## src/rtl/booth_radix4_accumulator.sv

```systemverilog
`default_nettype none
// ============================================================================
// Module  : booth_radix4_accumulator
// Purpose : Sequential radix-4 Booth multiplier for signed operands. It works
//           with an external encoder that returns each digit in the same cycle.
// Rev     : 1.0  initial release
// ============================================================================
module booth_radix4_accumulator #(
    parameter int N = 16
) (
    input  logic             clk,
    input  logic             rst_n,
    input  logic             start,
    output logic             ready,
    input  logic [N-1:0]     a,
    input  logic [N-1:0]     b,
    output logic [2:0]       booth_x,
    input  logic [2:0]       booth_y,
    output logic [2*N-1:0]   product,
    output logic             done,
    output logic             err
);

    localparam int CW = (N / 2 > 1) ? $clog2(N / 2) : 1;
    localparam logic [CW-1:0]  LAST_IDX = CW'(N / 2 - 1);
    localparam logic [CW-1:0]  CNT_ONE  = CW'(1);
    localparam logic [2*N-1:0] PP_ONE   = (2 * N)'(1);

    localparam logic [1:0] S_IDLE = 2'd0;
    localparam logic [1:0] S_RUN  = 2'd1;
    localparam logic [1:0] S_DONE = 2'd2;

    logic [1:0]     state_q, state_d;
    logic [N:0]     bsh_q, bsh_d;
    logic [2*N-1:0] msh_q, msh_d;
    logic [2*N-1:0] acc_q, acc_d;
    logic [2*N-1:0] product_q, product_d;
    logic [CW-1:0]  cnt_q, cnt_d;
    logic           err_q, err_d;

    logic           accept;
    logic           running;
    logic           dig_neg, dig_one, dig_two;
    logic [2*N-1:0] mag;
    logic [2*N-1:0] pp;
    logic [2*N-1:0] acc_sum;

    // ------------------------------------------------------------------
    // FSM: state register
    // ------------------------------------------------------------------
    always_ff @(posedge clk or negedge rst_n) begin
        if (!rst_n) begin
            state_q <= S_IDLE;
        end else begin
            state_q <= state_d;
        end
    end

    // ------------------------------------------------------------------
    // FSM: next state
    // ------------------------------------------------------------------
    always_comb begin
        state_d = state_q;
        case (state_q)
            S_IDLE:  if (start) state_d = S_RUN;
            S_RUN:   if (cnt_q == LAST_IDX) state_d = S_DONE;
            S_DONE:  state_d = S_IDLE;
            default: state_d = S_IDLE;
        endcase
    end

    // ------------------------------------------------------------------
    // FSM: outputs
    // ------------------------------------------------------------------
    always_comb begin
        ready   = (state_q == S_IDLE);
        done    = (state_q == S_DONE);
        running = (state_q == S_RUN);
        booth_x = running ? bsh_q[2:0] : 3'b000;
    end

    assign accept  = ready & start;
    assign product = product_q;
    assign err     = err_q;

    // An illegal digit (one and two both set) falls through the 'one' branch.
    assign dig_neg = booth_y[2];
    assign dig_one = booth_y[1];
    assign dig_two = booth_y[0];

    always_comb begin
        mag = '0;
        if (dig_one) begin
            mag = msh_q;
        end else if (dig_two) begin
            mag = msh_q << 1;
        end
    end

    assign pp      = dig_neg ? ((~mag) + PP_ONE) : mag;
    assign acc_sum = acc_q + pp;

    // ------------------------------------------------------------------
    // Datapath next-state
    // ------------------------------------------------------------------
    always_comb begin
        bsh_d     = bsh_q;
        msh_d     = msh_q;
        acc_d     = acc_q;
        cnt_d     = cnt_q;
        product_d = product_q;
        err_d     = err_q;
        if (accept) begin
            bsh_d = {b, 1'b0};
            msh_d = {{N{a[N-1]}}, a};
            acc_d = '0;
            cnt_d = '0;
            err_d = 1'b0;
        end else if (running) begin
            bsh_d = {{2{bsh_q[N]}}, bsh_q[N:2]};
            msh_d = msh_q << 2;
            acc_d = acc_sum;
            cnt_d = cnt_q + CNT_ONE;
            if (dig_one && dig_two) begin
                err_d = 1'b1;
            end
            // The result register is loaded with the final sum on the way out of RUN.
            if (cnt_q == LAST_IDX) begin
                product_d = acc_sum;
            end
        end
    end

    always_ff @(posedge clk or negedge rst_n) begin
        if (!rst_n) begin
            bsh_q     <= '0;
            msh_q     <= '0;
            acc_q     <= '0;
            cnt_q     <= '0;
            product_q <= '0;
            err_q     <= 1'b0;
        end else begin
            bsh_q     <= bsh_d;
            msh_q     <= msh_d;
            acc_q     <= acc_d;
            cnt_q     <= cnt_d;
            product_q <= product_d;
            err_q     <= err_d;
        end
    end

endmodule
`default_nettype wire
```

## config.mk

```make
export PLATFORM = ihp-sg13g2
export DESIGN_NAME = booth_radix4_accumulator
export DESIGN_NICKNAME = d
export VERILOG_FILES = /design/src/rtl/booth_radix4_accumulator.sv
export SDC_FILE = /design/constraint.sdc
export NUM_CORES = 1
export LEC_CHECK = 0
export ABC_AREA = 1
export BUFFER_PORTS_ARGS = -buffer_cell sg13g2_buf_4
export CAP_MARGIN = 20
export CORE_ASPECT_RATIO = 1.1
export CORE_MARGIN = 17
export CORE_UTILIZATION = 54
export DETAILED_ROUTE_END_ITERATION = 10
export GPL_ROUTABILITY_DRIVEN = 0
export PLACE_DENSITY = 0.85
export SETUP_SLACK_MARGIN = 0.15
export SLEW_MARGIN = 0
export SYNTH_ARGS = -nofsm -noshare
export SYNTH_HDL_FRONTEND = slang
export SYNTH_SLANG_ARGS = --single-unit
```

## constraint.sdc

```tcl
create_clock -name clk -period 3.4 [get_ports clk]
set_clock_uncertainty 0.2 [all_clocks]
set_input_delay 0.68 -clock clk [delete_from_list [all_inputs] [get_ports clk]]
set_output_delay 0.68 -clock clk [all_outputs]
set_load 0.01 [all_outputs]
```

## ihp-sg13g2_excerpts/config.mk

```make
# From ihp-sg13g2/config.mk (excerpt)
# A value set with ?= is a default, which the design's own settings replace.
export DONT_USE_CELLS += \
sg13g2_lgcp_1 \
sg13g2_sighold \
sg13g2_slgcp_1 \
sg13g2_dfrbp_2
export IO_PLACER_V ?= Metal2
export IO_PLACER_H ?= Metal3
export CORE_MARGIN ?= 17.5
export PLACE_DENSITY ?= 0.65
export MIN_ROUTING_LAYER    ?= Metal2
export MAX_ROUTING_LAYER    ?= Metal5
```

## ihp-sg13g2_excerpts/tech.lef

```lef
# From ihp-sg13g2/lef/sg13g2_tech.lef (excerpt)
LAYER Metal1
  TYPE ROUTING ;
  DIRECTION HORIZONTAL ;
  PITCH 0.42 ;
  WIDTH 0.16 ;
END Metal1
LAYER Metal2
  TYPE ROUTING ;
  DIRECTION VERTICAL ;
  PITCH 0.48 ;
  WIDTH 0.20 ;
END Metal2
LAYER Metal3
  TYPE ROUTING ;
  DIRECTION HORIZONTAL ;
  PITCH 0.42 ;
  WIDTH 0.20 ;
END Metal3
LAYER Metal4
  TYPE ROUTING ;
  DIRECTION VERTICAL ;
  PITCH 0.48 ;
  WIDTH 0.20 ;
END Metal4
LAYER Metal5
  TYPE ROUTING ;
  DIRECTION HORIZONTAL ;
  PITCH 0.42 ;
  WIDTH 0.20 ;
END Metal5
# From ihp-sg13g2/lef/sg13g2_stdcell.lef (excerpt)
SITE CoreSite
  CLASS CORE ;
  SIZE 0.48 BY 3.78 ;
END CoreSite
```

## ihp-sg13g2_excerpts/setRC.tcl

```tcl
# From ihp-sg13g2/setRC.tcl (excerpt)
# Resistance in kohm and capacitance in pF, per um of wire. Final timing uses extracted values instead.
set_layer_rc -layer Metal2 -resistance 2.53519E-03 -capacitance 1.69121E-04
set_layer_rc -layer Metal3 -resistance 1.54329E-03 -capacitance 1.82832E-04
set_layer_rc -layer Metal4 -resistance 6.31424E-04 -capacitance 1.66454E-04
set_layer_rc -layer Metal5 -resistance 6.84051E-04 -capacitance 8.57431E-05
set_wire_rc -signal -resistance 2.07259E-03 -capacitance 1.73072E-04
set_wire_rc -clock -resistance 2.48603E-03 -capacitance 1.44812E-04
```

## ihp-sg13g2_excerpts/cells.lib

```liberty
/* Excerpt of the cell library that the flow read, with its values unchanged. Cells: for some kinds
   of gate, the type with the most total area after synthesis (run 1). Some cells of the worst setup
   path after layout (run 1) are included. Some of that path's arcs have their delay table, with
   only the index points near the path's slews and loads. Other cells, attributes and tables are
   omitted. */
/* ihp-sg13g2/lib/sg13g2_stdcell_typ_1p20V_25C.lib */
library (sg13g2_stdcell_typ_1p20V_25C) {
  delay_model : table_lookup;
  capacitive_load_unit (1,pf);
  leakage_power_unit : "1pW";
  time_unit : "1ns";
  voltage_unit : "1V";
  nom_temperature : 25;
  nom_voltage : 1.2;
  operating_conditions (sg13g2_stdcell_typ_1p20V_25C) {
    process : 1;
    temperature : 25;
    voltage : 1.2;
  }
  lu_table_template (TIMING_DELAY_7x7ds1) {
    variable_1 : input_net_transition;
    variable_2 : total_output_net_capacitance;
  }
  cell (sg13g2_a21oi_2) {
    area : 14.5152;
    pin (Y) {
      direction : "output";
      function : "!((A1*A2)+B1)";
      timing () {
        related_pin : "A1";
        timing_sense : negative_unate;
        timing_type : combinational;
        cell_fall (TIMING_DELAY_7x7ds1) {
          index_1 ("0.0186, 0.0966");
          index_2 ("0.001, 0.0468");
          values ( \
            "0.0360945, 0.133629", \
            "0.0637239, 0.17566" \
          );
        }
      }
    }
    pin (A1) {
      direction : "input";
      capacitance : 0.00581304;
    }
    pin (A2) {
      direction : "input";
      capacitance : 0.00608028;
    }
    pin (B1) {
      direction : "input";
      capacitance : 0.00564011;
    }
  }
  cell (sg13g2_a22oi_1) {
    area : 10.8486;
    cell_leakage_power : 138.865;
    pin (Y) {
      direction : "output";
      function : "!((A1*A2)+(B1*B2))";
    }
    pin (A1) {
      direction : "input";
      capacitance : 0.00310361;
    }
    pin (A2) {
      direction : "input";
      capacitance : 0.00309569;
    }
    pin (B1) {
      direction : "input";
      capacitance : 0.00303787;
    }
    pin (B2) {
      direction : "input";
      capacitance : 0.00301539;
    }
  }
  cell (sg13g2_buf_2) {
    area : 9.072;
    pin (X) {
      direction : "output";
      function : "A";
      timing () {
        related_pin : "A";
        timing_sense : positive_unate;
        timing_type : combinational;
        cell_rise (TIMING_DELAY_7x7ds1) {
          index_1 ("0.0186, 0.0966");
          index_2 ("0.001, 0.0468");
          values ( \
            "0.0560683, 0.126202", \
            "0.0935084, 0.164723" \
          );
        }
      }
    }
    pin (A) {
      direction : "input";
      capacitance : 0.00261926;
    }
  }
  cell (sg13g2_dfrbpq_1) {
    area : 48.9888;
    cell_leakage_power : 510.516;
    pin (Q) {
      direction : "output";
      function : "IQ";
    }
    pin (CLK) {
      direction : "input";
      capacitance : 0.00276968;
    }
    pin (D) {
      direction : "input";
      capacitance : 0.00141962;
    }
    pin (RESET_B) {
      direction : "input";
      capacitance : 0.00508666;
    }
    ff (IQ,IQN) {
      clear : "RESET_B'";
      clocked_on : "CLK";
      next_state : "D";
    }
  }
  cell (sg13g2_inv_1) {
    area : 5.4432;
    cell_leakage_power : 63.0032;
    pin (Y) {
      direction : "output";
      function : "!(A)";
    }
    pin (A) {
      direction : "input";
      capacitance : 0.00286745;
    }
  }
  cell (sg13g2_inv_8) {
    area : 18.144;
    pin (Y) {
      direction : "output";
      function : "!(A)";
      timing () {
        related_pin : "A";
        timing_sense : negative_unate;
        timing_type : combinational;
        cell_fall (TIMING_DELAY_7x7ds1) {
          index_1 ("0.0186, 0.0966, 0.174");
          index_2 ("0.001, 0.1872");
          values ( \
            "0.0159371, 0.0723144", \
            "0.0310848, 0.117886", \
            "0.0387197, 0.151832" \
          );
        }
      }
    }
    pin (A) {
      direction : "input";
      capacitance : 0.0224507;
    }
  }
  cell (sg13g2_nand2_1) {
    area : 7.2576;
    cell_leakage_power : 81.2456;
    pin (Y) {
      direction : "output";
      function : "!(A*B)";
    }
    pin (A) {
      direction : "input";
      capacitance : 0.00288593;
    }
    pin (B) {
      direction : "input";
      capacitance : 0.00297812;
    }
  }
  cell (sg13g2_nand3_1) {
    area : 9.072;
    pin (Y) {
      direction : "output";
      function : "!(A*B*C)";
      timing () {
        related_pin : "B";
        timing_sense : negative_unate;
        timing_type : combinational;
        cell_fall (TIMING_DELAY_7x7ds1) {
          index_1 ("0.0186, 0.0966");
          index_2 ("0.001, 0.0234, 0.039");
          values ( \
            "0.0533148, 0.188643, 0.281644", \
            "0.0793009, 0.223065, 0.316535" \
          );
        }
      }
    }
    pin (A) {
      direction : "input";
      capacitance : 0.00287977;
    }
    pin (B) {
      direction : "input";
      capacitance : 0.00300949;
    }
    pin (C) {
      direction : "input";
      capacitance : 0.00297917;
    }
  }
  cell (sg13g2_o21ai_1) {
    area : 9.072;
    cell_leakage_power : 126.64;
    pin (Y) {
      direction : "output";
      function : "!((A1+A2)*B1)";
    }
    pin (A1) {
      direction : "input";
      capacitance : 0.00337155;
    }
    pin (A2) {
      direction : "input";
      capacitance : 0.0033406;
    }
    pin (B1) {
      direction : "input";
      capacitance : 0.00320963;
    }
  }
}
```

# --- Word-level counts from Yosys, hierarchy flattened ---
# Index checks and enable logic that the tools add are counted.
totals:
  reg_bits: 119
  in_bits: 38
  output_inout_bits: 38
  elab_cells: 44
op_classes:
  addsub: 3
  n_eq_ne: 5
  n_mux: 18
  n_bitwise: 3
  reduce_logical: 7
op_table:
  columns: ["operator", "n"]
  rows:
  - ["32-bit 2-to-1 mux", 7]
  - ["32-bit by 1-bit adder with 32-bit output (second input constant)", 1]
  - ["32-bit adder", 1]
  - ["32-bit inverter", 1]
  - ["17-bit 2-to-1 mux", 1]
  - ["16-bit 2-to-1 mux", 1]
  - ["3-bit 2-to-1 mux", 3]
  - ["2-bit 2-to-1 mux", 2]
  - ["2-bit one-hot mux with 2 select lines", 1]
  - ["2-bit AND reduction", 2]
  - ["2-bit nonzero test", 2]
  - ["3-bit by 1-bit adder with 3-bit output (second input constant)", 1]
  - ["3-bit equality test (second input constant)", 1]
  - ["1-bit 2-to-1 mux", 3]
  - ["3-bit AND reduction", 1]
  - ["2-bit by 1-bit equality test with 1-bit output (second input constant)", 1]
  - ["2-bit equality test (second input constant)", 1]
  - ["2-bit logical NOT", 1]
  - ["2-bit by 1-bit inequality test with 1-bit output (second input constant)", 1]
  - ["2-bit inequality test (second input constant)", 1]
  - ["1-bit bitwise AND", 1]
  - ["1-bit logical AND", 1]
  - ["1-bit inverter", 1]

# --- Depth between registers and ports, before layout ---
# Gate-level depths: netlist (run 1).
logic_depth:
  ltp_word: 8
  depth_mapped: 43
  mapped_depth_nobuf: 43

# --- Least setup slack after synthesis (run 1) ---
# Ideal clock, no wire load.
synth_timing:
  path_kind: "input port to flip-flop"
  from: "input port booth_y[1]"
  to: "register acc_q[30]"
  t_arrival_ns: 3.195
  required_ns: 3.080
  setup_slack_ns: -0.114
  path_stages: 34
  cell_sequence: "buf_16 -> nor2_2 -> nand2_1 -> nand2_1 -> nor3_1 -> nand4_1 -> nor2_2 -> nand3_1 -> nor2b_2 -> nand3_1 -> nand2_2 -> nand3_1 -> a21oi_2 -> nand2_2 -> nor2b_2 -> nand2_2 -> nor2b_2 -> nand2_2 -> nor3_2 -> nand2_2 -> nor2_2 -> a21oi_2 -> inv_2 -> nand3_1 -> a21oi_2 -> nand2_2 -> nand2_2 -> xnor2_1 -> or2_1 -> nand2_2 -> inv_1 -> nand3_1 -> nand3_1 -> nand2_1"
synth_via:
  elab_chain_len: 7
synth_lines:
  columns: ["item", "line_no", "source"]
  rows:
  - ["start, declared", "18", "input logic [2:0] booth_y,"]
  - ["32-bit 2-to-1 mux (*)", "93", "if (dig_one) begin"]
  - ["32-bit inverter", "100", "assign pp = dig_neg ? ((~mag) + PP_ONE) : mag;"]
  - ["32-bit by 1-bit adder with 32-bit output", "100", null]
  - ["32-bit 2-to-1 mux (*)", "100", null]
  - ["32-bit adder (*)", "101", "assign acc_sum = acc_q + pp;"]
  - ["32-bit 2-to-1 mux (*)", "119", "end else if (running) begin"]
  - ["32-bit 2-to-1 mux (*)", "113", "if (accept) begin"]
  - ["end signal, assigned", "138", "acc_q <= '0;"]
  - ["end signal, assigned", "145", "acc_q <= acc_d;"]
  - ["end, declared", "36", "logic [2*N-1:0] acc_q, acc_d;"]
# Mark *: on every way between the ends. The rest lies on a longest branch, timed or not. The select of a mux whose other input is x is not followed.
# A chain may end at the register's enable or synchronous reset.

# --- Worst setup path after layout (run 1) ---
layout_timing:
  from: "input port booth_y[1]"
  to: "register acc_q[6]"
# Same word-level chain as after synthesis.

# --- The excerpt's cells in the synthesized netlist (run 1) ---
synth_cell_usage:
  columns: ["cell_type", "n", "total_area_um2"]
  rows:
  - ["dfrbpq_1", 119, 5829.7]
  - ["nand2_1", 215, 1560.4]
  - ["o21ai_1", 108, 979.8]
  - ["a22oi_1", 69, 748.6]
  - ["inv_1", 125, 680.4]
  - ["nand3_1", 52, 471.7]
  - ["a21oi_2", 3, 43.5]
  - ["buf_2", 2, 18.1]
  - ["other types (21)", 217, 2268.0]
  - ["total", 910, 12600.2]

# --- Cell delays on the worst setup path of the routed design (run 1) ---
# Loads are pin plus wire capacitance. Wire resistance can move a delay away from a plain table lookup.
layout_launch:
  path_kind: "input port to flip-flop"
  input_arrival_ns: 0.6800
layout_path_arcs:
  columns: ["cell_type", "pins", "edge_in_out", "wire_delay_in_ns", "input_transition_ns", "fanout", "load_cap_pF", "arc_delay_ns"]
  rows:
  - ["buf_16", "A->X", "rise->rise", 0.0003, 0.0006, 8, 0.0680, 0.0601]
  - ["inv_8", "A->Y", "rise->fall", 0.0011, 0.0290, 2, 0.0069, 0.0199]
  - ["nand3_1", "A->Y", "fall->rise", 0.0000, 0.0110, 2, 0.0098, 0.0475]
  - ["nand3_1", "B->Y", "rise->fall", 0.0001, 0.0725, 2, 0.0124, 0.1428]
  - ["buf_2", "A->X", "fall->fall", 0.0001, 0.1260, 2, 0.0143, 0.1248]
  - ["nor2b_2", "A->Y", "fall->rise", 0.0002, 0.0371, 1, 0.0060, 0.0509]
  - ["nand3_1", "A->Y", "rise->fall", 0.0001, 0.0449, 3, 0.0143, 0.1357]
  - ["buf_1", "A->X", "fall->fall", 0.0002, 0.1386, 1, 0.0126, 0.1258]
  - ["nand2_2", "A->Y", "fall->rise", 0.0003, 0.0500, 2, 0.0185, 0.0568]
  - ["nand2_2", "A->Y", "rise->fall", 0.0002, 0.0730, 2, 0.0186, 0.0864]
  - ["nand2_2", "A->Y", "fall->rise", 0.0002, 0.0725, 1, 0.0116, 0.0523]
  - ["xnor2_1", "B->Y", "rise->rise", 0.0002, 0.0601, 2, 0.0163, 0.1555]
  - ["[... 19 more ...]", null, null, null, null, null, null, null]
  - ["buf_1", "A->X", "rise->rise", 0.0000, 0.0220, 1, 0.0055, 0.0644]
  - ["buf_2", "A->X", "rise->rise", 0.0001, 0.0318, 1, 0.0082, 0.0734]
  - ["buf_2", "A->X", "rise->rise", 0.0001, 0.0285, 1, 0.0055, 0.0678]
  - ["buf_2", "A->X", "rise->rise", 0.0001, 0.0236, 1, 0.0063, 0.0666]
  - ["buf_1", "A->X", "rise->rise", 0.0001, 0.0248, 1, 0.0040, 0.0610]
  - ["buf_1", "A->X", "rise->rise", 0.0000, 0.0259, 1, 0.0049, 0.0642]
  - ["buf_1", "A->X", "rise->rise", 0.0001, 0.0294, 1, 0.0052, 0.0666]
  - ["buf_1", "A->X", "rise->rise", 0.0001, 0.0307, 1, 0.0074, 0.0735]
  - ["buf_2", "A->X", "rise->rise", 0.0001, 0.0391, 2, 0.0175, 0.0911]
  - ["a21oi_2", "A1->Y", "rise->fall", 0.0004, 0.0463, 1, 0.0068, 0.0588]
  - ["o21ai_1", "B1->Y", "fall->rise", 0.0001, 0.0747, 2, 0.0107, 0.0832]
  - ["o21ai_1", "B1->Y", "rise->fall", 0.0001, 0.1400, 1, 0.0074, 0.0938]
layout_capture:
  t_arrival_ns: 4.0170
  required_ns: 3.4346
  setup_slack_ns: -0.5824

==> results of run 1 <==
-- state kept, by name, summed over array words and instances, names as in the netlist --
| signal | count |
|---|---|
| product | 32 |
| err | 1 |
| bsh_q | 17 |
| acc_q | 32 |
| cnt_q | 3 |
| msh_q | 32 |
| state_q | 2 |
-- critical path, delay by kind of cell --
kind / cells / cell delay (ps)
xor+xnor: 2 / 300
simple gates: 7 / 580
buf+inv: 31 / 2240
compound gates: 3 / 230
-- where the power goes --
group          internal (uW)  switching [uW]  total, uW
Sequential              2920             331       3250
Clock                   1400             587       1990
Combinational           2020            2660       4680
Total                   6340            3570       9920
-- layout by cell type (no fill, tap or decap), drive strengths merged, types with 9 or more instances in the layout --
cell	netlist	final
dfrbpq	119	119
a21oi	19	19
nand3	52	52
a22oi	69	69
inv	127	136
buf	39	427
nor2	48	48
xnor2	35	35
nand2	233	233
o21ai	108	108
xor2	11	11
nand2b	15	15
nor2b	9	9
-- final timing paths --
| check | to | slack [ps] | cells past startpoint |
|---|---|---|---|
| setup / recovery | acc_q[6] | -580 | 43 |
| hold / removal | product[13] | 90 | 2 |
| setup reg to reg | acc_q[6] | -470 | 41 |
| hold reg to reg | product[13] | 90 | 2 |
| max in group asynchronous | product[3] | 1850 | 4 |
| min in group asynchronous | acc_q[28] | 320 | 1 |
-- through the flow --
stage | power [uW] | setup slack, ps | instances | area (um2) | setup TNS (ps)
finish | 9920 | -582 | 1307 | 17700 | -11480
global placement | 6430 | -296 | 1161 | 14900 | -3590
CTS | 8920 | -23.9 | 1283 | 17100 | -103
floorplan | 5270 | -109 | 910 | 12600 | -593
detailed placement | 6580 | -423 | 1161 | 14900 | -5780
global route | 10400 | -686 | 1307 | 17700 | -16270
-- cell families after synthesis --
kind of cell | Yosys count
and+or+nand+nor | 375
AOI/OAI and AO/OA | 201
buffers and inverters | 166
DFF | 119
xor gates and xnor gates | 46
muxes | 3
-- timing repair --
action                                  in CTS  in global routing
gates resized for setup                     25                 89
setup buffers                               64                 24
endpoints found under the setup margin      16                 41
pin swaps                                   14                 34
-- area by class of cell --
class	count	area [um2]	area share, %
Inverter	127	709	4.01
Sequential cell	119	5830	33.0
Clock buffer	49	1500	8.51
Multi-Input combinational cell	625	6000	34.0
Clock inverter	9	49.0	0.277
Timing Repair Buffer	378	3580	20.2
-- metal layers --
metal   vias up  wire [um]  GRT usage (%)  share of wire, %
Metal1     3857          -              -                 -
Metal2     3987      17800           32.0                48
Metal3      786      12900           15.5                35
Metal4       21       6120           2.02                17
Metal5        -        127              0              0.34
==> results.toml, run 1 <==
[layout]
num-nets-final = 1338
utilization_pct = 78.7
antenna_cells = 0
n_fill_cell = 779
layout-drive-gt1-share_pct = 20.3
synthToLayoutAreaGrowth_pct = 40.2

[clock_network]
hold_buffers = 0
cts_tree = "built"
cts_inserted_buffers = 49
cts_root_buf = "buf_8"
clkTransAtPathRegs_ps = 20
cts.sinks = 119
insertion_delay_ps = 370
htreeDepth = 5
cts_buffer_depth = 3

[sta]
tightest_slew_ps = 280
hold_violations = 0
final-max-slew-violation-count = 0
drv_fanout = 1
hold_ws_ps = 87.0
layout_setup_ws_ps = -582
finalSetupViolCount = 33
max_freq_mhz = 251
slew_headroom_pct = 88.8
min_period_ps = 3980
rsz0062_at_grt = "yes"
min_period_over_period_pct = 117

[synthesis]
ys_warn_count = 1
synth_compound_area_share_pct = 15.7
synth_cells = 910
synth_simple_gate_area_share_pct = 23.9
synth_common_cells = "nand2_1, inv_1, dfrbpq_1"
synth_area_um2 = 12600
yosysSeqAreaShare_pct = 46.3
synthMuxAreaShare_pct = 0.432
synthTopCellsByArea = "dfrbpq_1, nand2_1, o21ai_1"
synthXorXnorAreaFrac_pct = 5.30
ys_types = 29
synth_comb_area_leader = "simple AND/OR/NAND/NOR gates"
synth_flop_cell = "dfrbpq_1"
syn_area_per_cell_um2 = 13.8
yosysTopAreaCell = "dfrbpq_1"
yosysMostFrequentCell = "nand2_1"
yosys.area.top_type_share_pct = 46.3
synthesis.nets = 948
synth-seq-cells = 119

[run_status]
violations = "fanout limit, setup timing"
status = "complete, but fails checks"

[placed_design]
port-buffer-count = 75
hpwl_um = 19400

[flow_run]
maxCapViolCount = 0

[worst_setup_path]
slowest_delay_ps = 160
critPathLaunchType = "primary input"
crit_fanout = 8
r2r-start = "msh_q[0]"
cp.required_ps = 3430
cp.arrival_ps = 4020
startpoint = "booth_y[1]"
worstSetupPathType = "in -> reg"
end_kind = "flop"
crit_top_cell = "buf_1"
worst_path_max_delay_cell = "xnor2_1"

[grt]
grt_pass1_vias = 7520
grt_pass1_wl_um = 48400
grt_use_total_pct = 11.9
antenna_found_initial = 0
grt_overflow = 0
grt_max_degree = 17

[detailed_routing]
ant_nets = 0
viasPerCell = 6.62
vias = 8651
routed_wl_um = 37000
post_drt_wl_per_cell_um = 28.3
drc = 0
drt_first_pass_iters = 5
drt_iter0_drc = 913

[hold_path]
hold_class = "reg -> reg"
min-delay-start = "product[13]"

[pwr]
power_density_nw_per_um2 = 561
peakVddDrop_mv = 9.58
p_leak_uw = 0.484

[floorplan]
n_tap_cell = 0
die_h_um = 194
core_um2 = 22500
io-pin-count = 76
fp.dieW_um = 180
die-area_um2 = 34900
rows = 41
start_util_pct = 56.1
Power figures use the tool's default switching activity.
==> run 2: changes to the inputs <==
--- a/config.mk
+++ b/config.mk
@@ -5,15 +5,14 @@
 export SDC_FILE = /design/constraint.sdc
 export NUM_CORES = 1
 export LEC_CHECK = 0
-export ABC_AREA = 1
 export BUFFER_PORTS_ARGS = -buffer_cell sg13g2_buf_4
 export CAP_MARGIN = 20
 export CORE_ASPECT_RATIO = 1.1
 export CORE_MARGIN = 17
-export CORE_UTILIZATION = 54
+export CORE_UTILIZATION = 55
 export DETAILED_ROUTE_END_ITERATION = 10
 export GPL_ROUTABILITY_DRIVEN = 0
-export PLACE_DENSITY = 0.85
+export PLACE_DENSITY = 0.84
 export SETUP_SLACK_MARGIN = 0.15
 export SLEW_MARGIN = 0
 export SYNTH_ARGS = -nofsm -noshare
==> results.toml, run 2 <==
[clock_network]
cts_inserted_buffers = 49
hold_buffers = 0
cts_buffer_depth = 3
clkTransAtPathRegs_ps = 30
htreeDepth = 5
cts.sinks = 119
insertion_delay_ps = 370
cts_root_buf = "buf_8"
cts_tree = "built"

[grt]
use_metal2_pct = 28.8
grt_overflow = 0
grt_max_degree = 17
grt_pass1_vias = 8480
grt_util_metal4_pct = 0.477
grt-busiest-layer = "Metal2"
gr-usage-metal3_pct = 14.6
antenna_found_initial = 0
grt_pass1_wl_um = 52800
grt_use_total_pct = 10.5

[floorplan]
start_util_pct = 56.1
fp.dieW_um = 194
die_h_um = 211
io-pin-count = 76
core_um2 = 27800
die-area_um2 = 40900
n_tap_cell = 0
rows = 46

[synthesis]
synth_comb_area_leader = "simple AND/OR/NAND/NOR gates"
synthTopCellsByArea = "dfrbpq_1, nand2_1, o21ai_1"
yosysSeqAreaShare_pct = 37.4
ys_types = 37
yosysMostFrequentCell = "nand2_1"
synth_compound_area_share_pct = 19.7
yosys.area.top_type_share_pct = 37.4
synth_common_cells = "nand2_1, o21ai_1, dfrbpq_1"
yosysTopAreaCell = "dfrbpq_1"
synth-seq-cells = 119
synthMuxAreaShare_pct = 1.41
synthXorXnorAreaFrac_pct = 7.73
syn_area_per_cell_um2 = 14.0
synth_area_um2 = 15600
ys_warn_count = 1
synth_cells = 1116
synth_flop_cell = "dfrbpq_1"
synth_simple_gate_area_share_pct = 25.2
synthesis.nets = 1154

[sta]
rsz0062_at_grt = "yes"
min_period_over_period_pct = 103
tightest_slew_ps = 417
max_freq_mhz = 287
hold_violations = 0
fin_tns_setup_ps = -522
min_period_ps = 3490
finalSetupViolCount = 10
final-max-slew-violation-count = 0
drv_fanout = 1
slew_headroom_pct = 83.4
layout_setup_ws_ps = -85.6

[run_status]
violations = "fanout limit, setup timing"
status = "complete, but fails checks"

[worst_setup_path]
slowest_delay_ps = 200
critPathLaunchType = "primary input"
cp.required_ps = 3450
crit_fanout = 6
worstSetupPathType = "in -> reg"
end_kind = "flop"
cp.arrival_ps = 3540
crit_top_cell = "o21ai_1"
worst_path_max_delay_cell = "a221oi_1"

[layout]
final_cell_mix = "buf_1, nand2_1, o21ai_1, dfrbpq_1, buf_4"
layout_commonest_cell = "buf_1"
num-nets-final = 1494
synthToLayoutAreaGrowth_pct = 27.7
layout-drive-gt1-share_pct = 14.1
fin_cells = 1463
antenna_cells = 0

[detailed_routing]
routed_wl_um = 32700
viasPerCell = 6.13
post_drt_wl_per_cell_um = 22.4
drt_iter0_drc = 616
drt_first_pass_iters = 5
vias = 8971
drc = 0
ant_nets = 0

[placed_design]
hpwl_um = 24200
port-buffer-count = 75
pre_cts_ws_ps = -384
dp_cells = 1366

[pwr]
power_density_nw_per_um2 = 483
peakVddDrop_mv = 8.02
p_leak_uw = 0.635

[hold_path]
hold_class = "reg -> reg"

[flow_run]
maxCapViolCount = 0
==> run 2: worst max-delay path, delay by kind of cell <==
kind | cells | cell delay, ps
buffers and inverters | 8 | 770
and+or+nand+nor | 8 | 800
AOI/OAI and AO/OA | 8 | 960
xor gates and xnor gates | 1 | 150
muxes | 1 | 180
==> run 2: routing by layer <==
layer | wire length, um | share of wire (%)
Metal5 | 1 | 0.0031
Metal4 | 2000 | 6.1
Metal3 | 12700 | 39
Metal2 | 18000 | 55
==> run 2: power breakdown <==
group,switching [uW],internal (uW)
clock network,555,1400
registers,426,2880
logic,2330,2020
total,3310,6300
==> run 2: worst paths after layout <==
check,from,end,slack (ps),cells after the start
max reg2reg,msh_q[0],acc_q[30],20,25
min reg2reg,product[20],product[20],80,2
max in group asynchronous,rst_n,acc_q[0],1900,4
max,booth_y[1],acc_q[30],-90,26
min,product[20],product[20],80,2
min in group asynchronous,rst_n,acc_q[8],330,1
==> run 2: what timing repair did <==
action,4_1_cts,5_1_grt
pin swaps,13,43
gates resized for setup,11,27
setup buffers,24,15
setup endpoints to repair,14,24
==> run 2: cell families (layout without fill, tap and decap cells) <==
family	after synthesis	in the layout
AOI/OAI and AO/OA	303	303
xor gates and xnor gates	83	83
buffers and inverters	150	497
DFF	119	119
muxes	12	12
and+or+nand+nor	449	449
==> run 2: area by class of cell <==
cell class                      count  area (um2)
Multi-Input combinational cell    847        8590
Fill cell                        1357        7900
Sequential cell                   119        5830
Timing Repair Buffer              400        3710
Clock buffer                       49        1500
Inverter                           39         212
Clock inverter                      9        49.0
==> run 2: per-stage QoR <==
step	cell area [um2]	hold slack, ps	power (uW)	util, %
2_1_floorplan	15700	61.6	6060	-
3_3_place_gp	17800	73.7	7140	64.2
3_5_place_dp	17800	79.8	7310	64.2
4_1_cts	19700	86.4	9430	70.7
5_1_grt	19900	99.0	10200	71.6
6_report	19900	79.5	9610	71.6
==> run 3: changes to the inputs <==
--- a/config.mk
+++ b/config.mk
@@ -6,13 +6,12 @@
 export NUM_CORES = 1
 export LEC_CHECK = 0
 export BUFFER_PORTS_ARGS = -buffer_cell sg13g2_buf_4
-export CAP_MARGIN = 20
 export CORE_ASPECT_RATIO = 1.1
 export CORE_MARGIN = 17
 export CORE_UTILIZATION = 55
 export DETAILED_ROUTE_END_ITERATION = 10
 export GPL_ROUTABILITY_DRIVEN = 0
-export PLACE_DENSITY = 0.84
+export PLACE_DENSITY = 0.78
 export SETUP_SLACK_MARGIN = 0.15
 export SLEW_MARGIN = 0
 export SYNTH_ARGS = -nofsm -noshare
==> results.toml, run 3 (synthesis results as in run 2) <==
[clock_network]
insertion_delay_ps = 370
cts_inserted_buffers = 49
cts_tree = "built"
hold_buffers = 0
cts_buffer_depth = 3
cts_root_buf = "buf_8"
htreeDepth = 5
cts.sinks = 119
clkTransAtPathRegs_ps = 20

[floorplan]
start_util_pct = 56.1
die-area_um2 = 40900
rows = 46
io-pin-count = 76
fp.dieW_um = 194
n_tap_cell = 0
core_um2 = 27800
die_h_um = 211

[detailed_routing]
wl_metal2_um = 18600
routed_wl_um = 35100
drt_first_pass_iters = 5
route.metal4.wl_um = 3000
top_layer = "Metal5"
drt_iter0_drc = 737
vias = 9335
ant_nets = 0
post_drt_wl_per_cell_um = 23.1
drc = 0
metal3WireLength_um = 13500
viasPerCell = 6.16

[placed_design]
hpwl_um = 24000
pre_cts_ws_ps = -320
placed_area_um2 = 17800
port-buffer-count = 75

[pwr]
peakVddDrop_mv = 24.4
power_density_nw_per_um2 = 480
intPower_uw = 6430
switching_share_pct = 34.6
p_leak_uw = 0.622
total_power_uw = 9840
seqPwrFrac_pct = 33.6
combPwrFrac_pct = 46.6
switchingPower_uw = 3410
power_frac_clock_pct = 19.8

[grt]
grt_pass1_vias = 8650
grt_pass1_wl_um = 53200
grt_overflow = 0
grt_max_degree = 17
grt_use_total_pct = 10.6
antenna_found_initial = 0

[layout]
final_cell_mix = "buf_1, nand2_1, o21ai_1, dfrbpq_1, buf_4"
synthToLayoutAreaGrowth_pct = 31.5
layout-drive-gt1-share_pct = 15.6
n_fill_cell = 1265
layout_commonest_cell = "buf_1"
final_area_um2 = 20500
num-nets-final = 1547
utilization_pct = 73.7
antenna_cells = 0

[sta]
tightest_slew_ps = 352
drv_fanout = 1
max_freq_mhz = 273
rsz0062_at_grt = "yes"
min_period_ps = 3670
slew_headroom_pct = 86.0
hold_violations = 0
final-max-slew-violation-count = 0
layout_setup_ws_ps = -267
finalSetupViolCount = 25
min_period_over_period_pct = 108

[worst_setup_path]
critPathLaunchType = "primary input"
worstSetupPathType = "in -> reg"
regToRegEndpoint = "acc_q[7]"
slowest_delay_ps = 240
end_kind = "flop"
worst_path_max_delay_cell = "a221oi_1"
cp.arrival_ps = 3720
rr_worst_depth = 33
crit_top_cell = "buf_1"
crit_fanout = 6
cp.required_ps = 3450
r2r-start = "msh_q[2]"
reg2reg_slack_ps = -120

[hold_path]
min_to = "product[28]"
min-delay-start = "product[28]"
min_path_cells = 2
hold_class = "reg -> reg"

[run_status]
status = "complete, but fails checks"
violations = "fanout limit, setup timing"

[flow_run]
maxCapViolCount = 0
## run 3: changes by cell type in the layout (fill, tap and decap cells not counted), sizes merged
cell and delta:
buf +53
## run 3: final cells by class
class,instances,area [um2],area share (%)
inverter,39,212,1.04
clock buffer,49,1500,7.34
timing repair buffer,453,4300,21.0
multi-input combinational,847,8590,41.9
clock inverter,9,49.0,0.239
sequential,119,5830,28.5
## run 3: worst max-delay path, delay by kind of cell
family	cells	cell delay, ps
AOI/OAI and AO/OA	7	970
buffers and inverters	20	1510
and+or+nand+nor	3	260
xor gates and xnor gates	2	300
## run 3: power groups by stage
stage / Clock, uW / Sequential (uW) / Combinational [uW]
after floorplan: 0 / 3120 / 2940
after CTS: 1960 / 3290 / 4180
after global routing: 2030 / 3360 / 5050
after detailed placement: 0 / 3300 / 4000
final: 1950 / 3300 / 4590
after global placement: 0 / 3290 / 3870
## run 3: metal layers
metal   GRT usage, %  vias to the layer above
Metal4         0.369                        6
Metal5             0                        -
Metal2          28.6                     4157
Metal1             -                     4736
Metal3          15.2                      436
## run 3: how the worst max path moves through the flow
stage	startpoint	slack (ps)	cells after the start	to
after global placement	booth_y[1]	-260	25	acc_q[31]
after floorplan	booth_y[2]	-190	20	acc_q[31]
after CTS	booth_y[1]	140	22	acc_q[31]
final	booth_y[1]	-270	32	acc_q[7]
after detailed placement	booth_y[1]	-320	20	acc_q[31]
after global routing	booth_y[1]	-460	32	acc_q[7]
## run 3: timing repair
item,4_1_cts,5_1_grt
pin swaps,33,59
resized for setup,18,59
cloned,0,0
setup endpoints to repair,13,32
setup buffers,57,31
## run 3: stage by stage
stage	cells	TNS, ps	hold WS [ps]
after floorplan	1116	-1240	61.6
after global placement	1370	-3160	71.8
after detailed placement	1370	-4500	78.5
after CTS	1485	0	84.9
after global routing	1516	-8700	95.1
final	1516	-3120	79.8
